`config.mk`:
```
export PLATFORM = asap7
export DESIGN_NAME = mem_arbiter
export DESIGN_NICKNAME = d
export VERILOG_FILES = /design/src/rtl/mem_arbiter.sv
export SDC_FILE = /design/constraint.sdc
export NUM_CORES = 1
export LEC_CHECK = 0
export BUFFER_PORTS_ARGS = -buffer_cell BUFx2_ASAP7_75t_R
export CORE_UTILIZATION = 30
export CORNER = WC
export CTS_CLUSTER_SIZE = 12
export DETAILED_ROUTE_END_ITERATION = 10
export MAX_ROUTING_LAYER = M5
export PLACE_DENSITY_LB_ADDON = 0.3
export SYNTH_ARGS = -nofsm -noshare
export SYNTH_HDL_FRONTEND = slang
export SYNTH_SLANG_ARGS = --single-unit
```
`constraint.sdc`:
```
# times in ps, capacitances in fF
create_clock -name clk_i -period 380 [get_ports clk_i]
set_input_delay 38 -clock clk_i [delete_from_list [all_inputs] [get_ports clk_i]]
set_output_delay 38 -clock clk_i [all_outputs]
set_load 1 [all_outputs]
```
`src/rtl/mem_arbiter.sv`:
```
// mem_arbiter
//   Shares one single-port memory between two requesters. m0 is the CPU
//   port and m1 is the loader/DMA port. Each request is latched into a
//   per-port slot, arbitrated, and issued as one registered memory command.
//   Only one command is outstanding at a time. Reads complete with an
//   rvalid pulse. Writes complete when busy drops.
//
//   Parameter RD_LAT (1..4): cycles from the memory command cycle to valid
//   mem_rdata_i.
//
//   Optional feature macro MEM_ARB_RR_EN:
//     undefined : fixed priority, m0 wins a tie.
//     defined   : round-robin, the port not granted last wins a tie.
//
//   Ports
//     clk_i, rst_i             clock, synchronous active-high reset
//     mK_addr_i/rstrb_i/       request bus of port K (K = 0, 1)
//       wmask_i/wdata_i
//     mK_busy_o                slot K occupied
//     mK_rdata_o, mK_rvalid_o  read data, plus a one-cycle completion pulse
//     mem_addr_o/rstrb_o/      registered memory command
//       wmask_o/wdata_o
//     mem_rdata_i              memory read data
//
//   Handshake: port K may present a request (rstrb pulse or nonzero wmask)
//   only in a cycle where mK_busy_o is 0. The request is captured on that
//   edge, and busy stays high until the transfer has completed.
module mem_arbiter #(
   parameter int RD_LAT = 1
) (
   input  logic        clk_i,
   input  logic        rst_i,
   input  logic [31:0] m0_addr_i,
   input  logic        m0_rstrb_i,
   input  logic [3:0]  m0_wmask_i,
   input  logic [31:0] m0_wdata_i,
   output logic        m0_busy_o,
   output logic [31:0] m0_rdata_o,
   output logic        m0_rvalid_o,
   input  logic [31:0] m1_addr_i,
   input  logic        m1_rstrb_i,
   input  logic [3:0]  m1_wmask_i,
   input  logic [31:0] m1_wdata_i,
   output logic        m1_busy_o,
   output logic [31:0] m1_rdata_o,
   output logic        m1_rvalid_o,
   output logic [31:0] mem_addr_o,
   output logic        mem_rstrb_o,
   output logic [3:0]  mem_wmask_o,
   output logic [31:0] mem_wdata_o,
   input  logic [31:0] mem_rdata_i
);

   typedef enum logic [1:0] {S_IDLE, S_CMD, S_RD_WAIT} state_t;

   state_t      state_q, state_d;

   // Per-port request slots.
   logic [1:0]  full_q;
   logic [1:0]  rd_q;
   logic [31:0] addr_q  [2];
   logic [3:0]  wmask_q [2];
   logic [31:0] wdata_q [2];

   logic [31:0] rdata_q [2];
   logic [1:0]  rvalid_q;

   logic        cur_q;      // port whose command is in flight
   logic [2:0]  cnt_q;      // read latency countdown

   logic        gnt_vld;
   logic        gnt_idx;

   // Request bus gathered into arrays so both ports share one code path.
   logic [31:0] req_addr  [2];
   logic [3:0]  req_wmask [2];
   logic [31:0] req_wdata [2];
   logic [1:0]  req_vld;

`ifdef MEM_ARB_RR_EN
   logic        ptr_q;      // preferred port on the next tie
`endif

   always_comb begin
      req_addr[0]  = m0_addr_i;
      req_addr[1]  = m1_addr_i;
      req_wmask[0] = m0_wmask_i;
      req_wmask[1] = m1_wmask_i;
      req_wdata[0] = m0_wdata_i;
      req_wdata[1] = m1_wdata_i;
      req_vld[0]   = m0_rstrb_i || (m0_wmask_i != 4'd0);
      req_vld[1]   = m1_rstrb_i || (m1_wmask_i != 4'd0);
   end

   // Next state and grant.
   always_comb begin
      state_d = state_q;
      gnt_vld = 1'b0;
      gnt_idx = 1'b0;
      case (state_q)
         S_IDLE: begin
            if (full_q != 2'b00) begin
               gnt_vld = 1'b1;
               if (full_q == 2'b11) begin
`ifdef MEM_ARB_RR_EN
                  gnt_idx = ptr_q;
`else
                  gnt_idx = 1'b0;
`endif
               end else begin
                  // A lone full slot is the winner.
                  gnt_idx = full_q[1];
               end
               state_d = S_CMD;
            end
         end
         S_CMD: begin
            // A command in flight with rstrb high is a read.
            state_d = mem_rstrb_o ? S_RD_WAIT : S_IDLE;
         end
         S_RD_WAIT: begin
            if (cnt_q == 3'd1) state_d = S_IDLE;
         end
         default: state_d = S_IDLE;
      endcase
   end

   always_ff @(posedge clk_i) begin
      if (rst_i) state_q <= S_IDLE;
      else       state_q <= state_d;
   end

   always_ff @(posedge clk_i) begin
      if (rst_i) begin
         full_q      <= '0;
         rd_q        <= '0;
         rvalid_q    <= '0;
         cur_q       <= 1'b0;
         cnt_q       <= '0;
         mem_addr_o  <= '0;
         mem_rstrb_o <= 1'b0;
         mem_wmask_o <= '0;
         mem_wdata_o <= '0;
         for (int k = 0; k < 2; k++) begin
            addr_q[k]  <= '0;
            wmask_q[k] <= '0;
            wdata_q[k] <= '0;
            rdata_q[k] <= '0;
         end
`ifdef MEM_ARB_RR_EN
         ptr_q       <= 1'b0;
`endif
      end else begin
         // Strobes are high for the single CMD cycle only.
         mem_rstrb_o <= 1'b0;
         mem_wmask_o <= '0;
         rvalid_q    <= '0;

         // Capture happens only into an empty slot. A request while busy
         // is dropped. A write wins over a simultaneous read strobe.
         for (int k = 0; k < 2; k++) begin
            if (!full_q[k] && req_vld[k]) begin
               full_q[k]  <= 1'b1;
               rd_q[k]    <= (req_wmask[k] == 4'd0);
               addr_q[k]  <= req_addr[k];
               wmask_q[k] <= req_wmask[k];
               wdata_q[k] <= req_wdata[k];
            end
         end

         if (gnt_vld) begin
            cur_q       <= gnt_idx;
            mem_addr_o  <= addr_q[gnt_idx];
            mem_wdata_o <= wdata_q[gnt_idx];
            mem_rstrb_o <= rd_q[gnt_idx];
            mem_wmask_o <= rd_q[gnt_idx] ? 4'd0 : wmask_q[gnt_idx];
`ifdef MEM_ARB_RR_EN
            ptr_q       <= ~gnt_idx;
`endif
         end

         case (state_q)
            S_CMD: begin
               if (mem_rstrb_o) cnt_q <= 3'(RD_LAT);
               else             full_q[cur_q] <= 1'b0;
            end
            S_RD_WAIT: begin
               // Data is valid in the cycle the counter reads 1.
               if (cnt_q == 3'd1) begin
                  rdata_q[cur_q]  <= mem_rdata_i;
                  rvalid_q[cur_q] <= 1'b1;
                  full_q[cur_q]   <= 1'b0;
               end else begin
                  cnt_q <= cnt_q - 3'd1;
               end
            end
            default: ;
         endcase
      end
   end

   assign m0_busy_o   = full_q[0];
   assign m1_busy_o   = full_q[1];
   assign m0_rdata_o  = rdata_q[0];
   assign m1_rdata_o  = rdata_q[1];
   assign m0_rvalid_o = rvalid_q[0];
   assign m1_rvalid_o = rvalid_q[1];

   // Protocol check: a requester must not issue while its slot is busy.
   m0_busy_req_chk: assert property (@(posedge clk_i)
      rst_i || !(full_q[0] && req_vld[0]))
      else $warning("mem_arbiter: m0 request while busy was ignored");
   m1_busy_req_chk: assert property (@(posedge clk_i)
      rst_i || !(full_q[1] && req_vld[1]))
      else $warning("mem_arbiter: m1 request while busy was ignored");

endmodule
```
==> metrics.txt, run 1 <==
Comb pwr share 19.4%; Worst-path clk slew 18 ps; HP Class in2reg; Tmin final about 370 ps; CP required 486 ps; placed cell count 1605; Ports ~310; Total Neg Setup Slack 0 ps; number of DRC markers in iteration 0 273; share of power burned in the clock network between 30% and 40%; Commonest cells post-synth DFFHQNx1, NAND2x1, OA211x2; top-area cell type share of the netlist area 45.3%; Tcrit/Tclk final 97.7%; worst vdd ir 3120 uV; ys async rst share 0%; distinct cell type count after synthesis 26; GP Congestion 0.601; H-tree Lvls 1; Peak Freq roughly 2.7 GHz; DR vias/cell ~6.5; M3 Use GR about 14%; share of layout cells above drive strength 1 57.9%; max-cap viol count 0; Net Sw Power 446 uW; Pre-antenna DRT Iters 4; global-route layer with the greatest usage M2; Flop pwr share between 40% and 50%; die footprint 705 sq um; Seq/Total Area, Yosys 45.3%; via count 13900; Ant. Diodes 0; insertion delay to the later sink of the worst-skew pair ~140 ps; final hold violation count 0; Avg Inst Size Synth 0.136 sq um; count leader, synth DFFHQNx1; All-Layer GR Usage 9.35%; worst-margin pin slew around 150 ps; clock sink total 281; Max clock buf depth 3; post-route cell area 238 sq um; Mapped Area 181 sq um; status finished clean; post-route ant nets 0; Layout Nets 2132; Cells after Synth between 1000 and 1500; grt ovf 0; M2 GRT Util ~16%; Sw Ratio 25.1%; Overall Power 1.77 mW; dominant synthesized flop cell DFFHQNx1; Area Growth Syn to Fin 31.6%; fin cells 2140; synth top area cells DFFHQNx1, OA211x2, NAND2x1, BUFx3, BUFx2; syn nets 1500; Crit Path Max Fanout 11; Routed WL per cell 2.11 um; Worst Path Arrival 477 ps; DPL Wire Length slightly above 3000 um; Yosys top cell by area DFFHQNx1; starting density of the core 30.3%; core area 596 sq um; max-slew violation count 0; final setup fails 0; CTS buffer count 27; Die Y between 20 and 30 um; pre-CTS setup slack -3.09 ps; clk_skew 19.6 ps; number of global-route vias before repair 12800; RSZ-0062 raised after global routing true; PD cells 7460 mW/mm^2; #FFs+latches synth 281; leak pwr 3030 nW; DP Area 192 sq um; fin worst setup slack 8.83 ps; CP Capture Type flip-flop; WS Path Type reg2reg; GR Util M4 2.33%; Synthesis Warnings 1; chip width 26.5 um; row count 90; pin count of the biggest net entering global routing 64; Hold Crit Depth 4; IO Port Bufs around 310; final wirelength 4530 um; first-pass GRT wire length about 6600 um; CTS tree built; relative slew slack 52.8%; critical path launch point type flip-flop; # DRC 0; Reg2Reg Depth 6; Root Buffer BUFx8; Cell Int Power 1.33 mW
worst paths after layout:
kind,startpoint,to,slack [ps]
setup / recovery,state_q[0]$_SDFFE_PP0P_,rdata_q[0][5]$_SDFFCE_PN0P_,9
hold / removal,mem_rdata_i[16],rdata_q[1][16]$_SDFFCE_PN0P_,7
setup reg to reg,state_q[0]$_SDFFE_PP0P_,rdata_q[0][5]$_SDFFCE_PN0P_,9
hold reg to reg,mem_addr_o[10]$_SDFFE_PP0P_,mem_addr_o[10]$_SDFFE_PP0P_,77
placed cells by master (no fill, tap or decap), types with 13 or more instances in the layout:
master      n
OA211x2   193
NAND2x1   207
BUFx16f    24
BUFx6f     32
AO21x1     13
OAI22x1    64
AO22x1     62
BUFx3      16
INVx1     146
OR4x1      14
DFFHQNx1  280
BUFx2     835
final cells by class:
type                       count  area [sq um]
clock buffer                  27          8.22
clock inverter                 2         0.262
fill                        2768           358
inverter                     149          6.62
multi-input combinational    604          66.5
sequential                   281          82.0
tap                          180          5.25
timing repair buffer         897          69.2
power groups by stage:
stage	registers (mW)	logic (mW)	clock network, mW
after global routing	0.810	0.363	0.656
after detailed placement	0.826	0.265	0
after global placement	0.825	0.265	0
after floorplan	0.819	0.228	0
after CTS	0.807	0.317	0.635
final	0.807	0.344	0.624
critical path, stage by stage (launching register included):
cell	delay, ps
DFFHQNx1	90
NAND2x1	27
OR5x1	79
BUFx6f	41
BUFx6f	38
NAND2x1	20
OA211x2	41
cells by family after synthesis:
kind of cell           count (synthesis)  synth area share (%)
DFF                                  281                  45.3
AOI/OAI and AO/OA                    353                  24.3
and+or+nand+nor                      251                  12.4
buffers and inverters                443                  18.0
stage by stage:
stage                     utilization [%]  hold WS [ps]
after global routing                 39.9         0.226
after CTS                            37.7         -53.3
after detailed placement             32.2          77.1
after global placement               32.2          76.9
final                                39.9          7.31
after floorplan                         -          49.1
sequential cells by signal, indices dropped and copies added (netlist names), 3 cells and up:
name and cells:
mem_addr_o 32, cnt_q 3, wdata_q 64, wmask_q 8
addr_q 64, mem_wdata_o 32, mem_wmask_o 4, rdata_q 64
timing repair:
item / in CTS / in global routing
pin swaps: 0 / 1
setup buffers: 1 / 8
setup endpoints to repair: 38 / 69
gates cloned: 0 / 2
gates resized for setup: 14 / 14
hold buffers: 329 / 166
endpoints found under the hold margin: 209 / 111
routing by layer:
layer	share of wire [%]	wire [um]
M4	7.9	357
M5	4.5	205
M7	0	0
M2	40	1800
M6	0	0
M3	48	2160
No activity file was read; power rests on OpenSTA's default activity.
==> inputs of run 2 (changes only) <==
Settings changed: RECOVER_POWER from default to 50.
==> metrics.txt, run 2 (synthesized netlist as in run 1, its figures left out) <==
worst-margin pin slew 151 ps (about the same); Hold Path Sink rdata_q[1][16]$_SDFFCE_PN0P_ (unchanged); final wirelength 4520 um (was 4530 um); Total Neg Setup Slack 0 ps (unchanged); insertion delay to the later sink of the worst-skew pair 143 ps (about the same); RSZ-0062 raised after global routing true (unchanged); CP Capture Type flip-flop (unchanged); CTS buffer count 27 (unchanged); Cell Int Power 1.33 mW (about the same); CTS tree built (unchanged); first-pass GRT wire length 6630 um (unchanged); Layout Nets 2132 (unchanged); starting density of the core 30.3% (unchanged); CP startpoint state_q[1]$_SDFFE_PP0P_ (was state_q[0]$_SDFFE_PP0P_); Sw Ratio 25.1% (about the same); share of power burned in the clock network 35.1% (about the same); GP Congestion 0.601 (unchanged); Tcrit/Tclk final 97.7% (about the same); PD cells 7460 mW/mm^2 (about the same); via count 13900 (about the same); slowest cell on the critical path DFFHQNx1 (unchanged); number of DRC markers in iteration 0 276 (was 273); worst path cell trace BUFx2 -> AND4x1 -> BUFx8 -> AO22x1 -> OAI22x1 (was NAND2x1 -> OR5x1 -> BUFx6f -> BUFx6f -> NAND2x1 -> OA211x2); post-route ant nets 0 (unchanged); Hold Crit Depth 4 (unchanged); Flop pwr share 45.5% (about the same); status finished clean (unchanged); HP Class in2reg (unchanged); FF-to-FF Start state_q[1]$_SDFFE_PP0P_ (was state_q[0]$_SDFFE_PP0P_); worst reg-to-reg setup slack 9 ps (about the same); Net Sw Power 445 uW (was 446 uW); Peak Freq 2.69 GHz (about the same); core area 596 sq um (unchanged); leak pwr 3030 nW (about the same); WS Path Type reg2reg (unchanged); number of global-route vias before repair 12800 (unchanged); Die Y 26.5 um (unchanged); Routed WL per cell 2.11 um (about the same); Tmin final 371 ps (about the same); row count 90 (unchanged); final hold violation count 0 (unchanged); max-slew violation count 0 (unchanged); CP required 487 ps (was 486 ps); crit-path max cell delay 93 ps (was 90 ps); grt ovf 0 (unchanged); DPL Wire Length 3050 um (unchanged); chip width 26.5 um (unchanged); top flop regs addr_q x64, rdata_q x64, wdata_q x64 (unchanged); # DRC 0 (unchanged); pin count of the biggest net entering global routing 64 (unchanged); clk_skew 19.2 ps (was 19.6 ps); Max clock buf depth 3 (unchanged); most frequent cells in the layout BUFx2, DFFHQNx1, NAND2x1 (unchanged); Crit Path Max Fanout 47 (was 11); die footprint 705 sq um (unchanged); Ports 309 (unchanged); Ant. Diodes 0 (unchanged); critical path launch point type flip-flop (unchanged); All-Layer GR Usage 9.35% (unchanged); worst vdd ir 3120 uV (about the same); max-cap viol count 0 (unchanged); Pre-antenna DRT Iters 4 (unchanged); Comb pwr share 19.3% (was 19.4%); Worst Path Arrival 478 ps (was 477 ps); clock sink total 281 (unchanged); IO Port Bufs 308 (unchanged); relative slew slack 52.8% (about the same); DR vias/cell 6.50 (about the same); Fin Hold WS 6.87 ps (was 7.31 ps); Reg2Reg Depth 5 (was 6); share of layout cells above drive strength 1 57.9% (unchanged); Area Growth Syn to Fin 31.6% (about the same); hold path start mem_rdata_i[16] (unchanged); Worst-path clk slew 18 ps (about the same); final setup fails 0 (unchanged); commonest non-fill, non-tap cell in the layout BUFx2 (unchanged); Root Buffer BUFx8 (unchanged); H-tree Lvls 1 (unchanged); R2R Path End mem_addr_o[5]$_SDFFE_PP0P_ (was rdata_q[0][5]$_SDFFCE_PN0P_)
run 2: what timing repair did:
| item | CTS | global route |
|---|---|---|
| hold buffers | 329 | 166 |
| hold endpoints to repair | 209 | 111 |
| gates resized for setup | 14 | 14 |
| pin swaps | 0 | 1 |
| gates cloned | 0 | 2 |
| endpoints found under the setup margin | 38 | 69 |
| setup buffers | 1 | 8 |
run 2: metrics by stage:
step	cells	setup slack (ps)	power (mW)	util [%]	area, sq um
after global placement	1605	0.995	1.09	32.2	192
after CTS	1964	-5.02	1.76	37.7	225
final	2140	8.70	1.77	39.9	238
after global routing	2140	-4.07	1.83	39.9	238
after detailed placement	1605	-3.09	1.09	32.2	192
after floorplan	1328	-0.740	1.05	-	181
run 2: power by group through the flow:
| stage | logic [mW] | clock network (mW) | registers [mW] |
|---|---|---|---|
| 3_3_place_gp | 0.265 | 0 | 0.825 |
| 3_5_place_dp | 0.265 | 0 | 0.826 |
| 6_report | 0.343 | 0.623 | 0.807 |
| 4_1_cts | 0.317 | 0.635 | 0.807 |
| 5_1_grt | 0.363 | 0.656 | 0.810 |
| 2_1_floorplan | 0.228 | 0 | 0.819 |
run 2: per-layer routing:
| layer | share of wire [%] | up-vias | routed length (um) | track usage, % |
|---|---|---|---|---|
| M7 | 0 | - | 0 | - |
| M1 | - | 5548 | - | - |
| M6 | 0 | 0 | 0 | - |
| M4 | 7.8 | 207 | 355 | 2.33 |
| M2 | 40 | 7462 | 1800 | 16.3 |
| M5 | 4.6 | 0 | 206 | 2.17 |
| M3 | 48 | 688 | 2160 | 14.3 |
run 2: worst max-delay path by stage:
stage / to / slack (ps)
2_1_floorplan: rdata_q[1][10]$_SDFFCE_PN0P_ / -0.7
3_3_place_gp: mem_wdata_o[27]$_SDFFE_PP0P_ / 1
3_5_place_dp: mem_wdata_o[22]$_SDFFE_PP0P_ / -3
4_1_cts: m0_busy_o / -5
5_1_grt: addr_q[1][24]$_SDFFCE_PN0P_ / -4
6_report: mem_addr_o[5]$_SDFFE_PP0P_ / 9
run 2: worst max-delay path, delay by kind of cell, from the launching register on:
family,cells,cell delay [ps]
simple gates,1,36
buf+inv,2,110
compound gates,2,82
flops,1,93
run 2: area by class of cell:
cell class,instances,area (sq um)
Fill cell,2772,358
Sequential cell,281,82.0
Timing Repair Buffer,897,69.0
Multi-Input combinational cell,604,66.5
Clock buffer,27,8.22
Inverter,149,6.62
Tap cell,180,5.25
Clock inverter,2,0.262
==> inputs of run 3 (changes only) <==
Clock period 380 ps to 450 ps, I/O delays scaled along.
==> metrics.txt, run 3 (synthesized netlist as in run 1, its figures left out) <==
Worst setup endpoint rdata_q[1][14]$_SDFFCE_PN0P_ (was mem_addr_o[5]$_SDFFE_PP0P_); number of global-route vias before repair 12500 (was 12800); share of layout cells above drive strength 1 53.3% (was 57.9%); Max clock buf depth 3 (unchanged); max-cap viol count 0 (unchanged); core area 596 sq um (unchanged); grt ovf 0 (unchanged); RSZ-0062 raised after global routing false (was true); CTS buffer count 27 (unchanged); HP Class in2reg (unchanged); post-route ant nets 0 (unchanged); Crit Path Max Fanout 27 (was 47); cts repair resizes 0 (was 14); Routed WL per cell 2.21 um (was 2.11 um); Tcrit/Tclk final 93.9% (was 97.7%); CP required 560 ps (was 487 ps); Die Y 26.5 um (unchanged); DR vias/cell 6.68 (was 6.50); All-Layer GR Usage 9.27% (was 9.35%); Pre-antenna DRT Iters 3 (was 4); # DRC 0 (unchanged); number of DRC markers in iteration 0 252 (was 276); clock sink total 281 (unchanged); Worst Path Arrival 533 ps (was 478 ps); CP startpoint cnt_q[2]$_SDFFE_PP0P_ (was state_q[1]$_SDFFE_PP0P_); R2R Path End rdata_q[1][14]$_SDFFCE_PN0P_ (was mem_addr_o[5]$_SDFFE_PP0P_); most frequent cells in the layout BUFx2, DFFHQNx1, NAND2x1 (unchanged); max-slew violation count 0 (unchanged); row count 90 (unchanged); Worst-path clk slew 18 ps (about the same); first-pass GRT wire length 6550 um (was 6630 um); critical path launch point type flip-flop (unchanged); chip width 26.5 um (unchanged); insertion delay to the later sink of the worst-skew pair 137 ps (was 143 ps); worst vdd ir 2100 uV (was 3120 uV); CP Capture Type flip-flop (unchanged); FILL cells 2724 (was 2772); final hold violation count 0 (unchanged); relative slew slack 41.2% (was 52.8%); pin count of the biggest net entering global routing 48 (was 64); clk_skew 12.9 ps (was 19.2 ps); top flop regs addr_q x64, rdata_q x64, wdata_q x64 (unchanged); Root Buffer BUFx8 (unchanged); IO Port Bufs 308 (unchanged); Area Growth Syn to Fin 22.6% (was 31.6%); CTS tree built (unchanged); post-route cell area 222 sq um (was 238 sq um); GP Congestion 0.582 (was 0.601); Reg2Reg Depth 5 (unchanged); die footprint 705 sq um (unchanged); Total Neg Setup Slack 0 ps (unchanged); DPL Wire Length 2890 um (was 3050 um); final setup fails 0 (unchanged); Peak Freq 2.37 GHz (was 2.69 GHz); hold path start m1_wdata_i[20] (was mem_rdata_i[16]); Ant. Diodes 0 (unchanged); Ports 309 (unchanged); commonest non-fill, non-tap cell in the layout BUFx2 (unchanged); Tmin final 423 ps (was 371 ps); PD cells 6580 mW/mm^2 (was 7460 mW/mm^2); worst-margin pin slew 188 ps (was 151 ps); WS Path Type reg2reg (unchanged); starting density of the core 30.3% (unchanged); FF-to-FF Start cnt_q[2]$_SDFFE_PP0P_ (was state_q[1]$_SDFFE_PP0P_); status finished clean (unchanged); Layout Nets 1951 (was 2132); via count 13100 (was 13900); DP Area 187 sq um (was 192 sq um); leak pwr 2720 nW (was 3030 nW); worst reg-to-reg setup slack 27 ps (was 9 ps); final wirelength 4330 um (was 4520 um); H-tree Lvls 1 (unchanged)
[run 3: cell count changes in the layout (fill, tap and decap cells not counted), moves of 3 or more]
cell / previous run / this run
BUFx12f: 4 / 0
BUFx2: 837 / 690
BUFx4f: 3 / 0
BUFx6f: 30 / 9
[run 3: worst min-delay path by stage]
stage	to	slack (ps)	depth (start not counted)
3_5_place_dp	mem_wdata_o[12]$_SDFFE_PP0P_	77	1
5_1_grt	wdata_q[1][6]$_SDFFCE_PN0P_	2	4
6_report	wdata_q[1][20]$_SDFFCE_PN0P_	11	4
3_3_place_gp	mem_addr_o[11]$_SDFFE_PP0P_	77	1
4_1_cts	rdata_q[1][6]$_SDFFCE_PN0P_	-42	2
2_1_floorplan	wmask_q[0][0]$_SDFFCE_PN0P_	56	2
[run 3: worst max-delay path, stage by stage (launching register included)]
cell      delay, ps
DFFHQNx1        101
NAND2x1          31
OR5x1            86
BUFx2            93
NAND2x1          35
OA211x2          44
[run 3: area by class of cell]
| class | count | area, sq um | area share [%] |
|---|---|---|---|
| Timing Repair Buffer | 716 | 53.2 | 24.0 |
| Inverter | 149 | 6.59 | 2.97 |
| Sequential cell | 281 | 81.9 | 37.0 |
| Clock inverter | 1 | 0.117 | 0.0526 |
| Multi-Input combinational cell | 604 | 66.3 | 29.9 |
| Tap cell | 180 | 5.25 | 2.37 |
| Clock buffer | 27 | 8.22 | 3.71 |
[run 3: power by group]
group          switching (mW)  total, mW  internal, mW  leakage, nW
Combinational           0.118      0.257         0.137         1760
Sequential             0.0311      0.682         0.650          773
Clock                   0.214      0.520         0.305          182
[run 3: repair_timing]
item	4_1_cts	5_1_grt
hold endpoints to repair	203	28
hold buffers	320	40
setup buffers	1	0
endpoints found under the setup margin	1	0
[run 3: per-stage QoR]
stage          cells  worst slack, ps  util, %  hold WS [ps]  power (mW)
2_1_floorplan   1328             66.4        -          56.1       0.884
3_3_place_gp    1569             56.7     31.4          76.7       0.914
3_5_place_dp    1569             54.0     31.4          77.1       0.914
4_1_cts         1918             25.1     36.8         -41.6        1.47
5_1_grt         1958             12.2     37.2          1.53        1.51
6_report        1958             27.3     37.2          10.6        1.46
[run 3: metal layers]
metal	share of wire [%]	routed length [um]	up-vias	GRT usage, %
M1	-	-	5185	-
M2	42	1830	6997	17.1
M3	45	1960	689	13.8
M4	8.2	355	207	1.92
M5	4.3	186	0	2.00
M6	0	0	0	-
M7	0	0	-	-
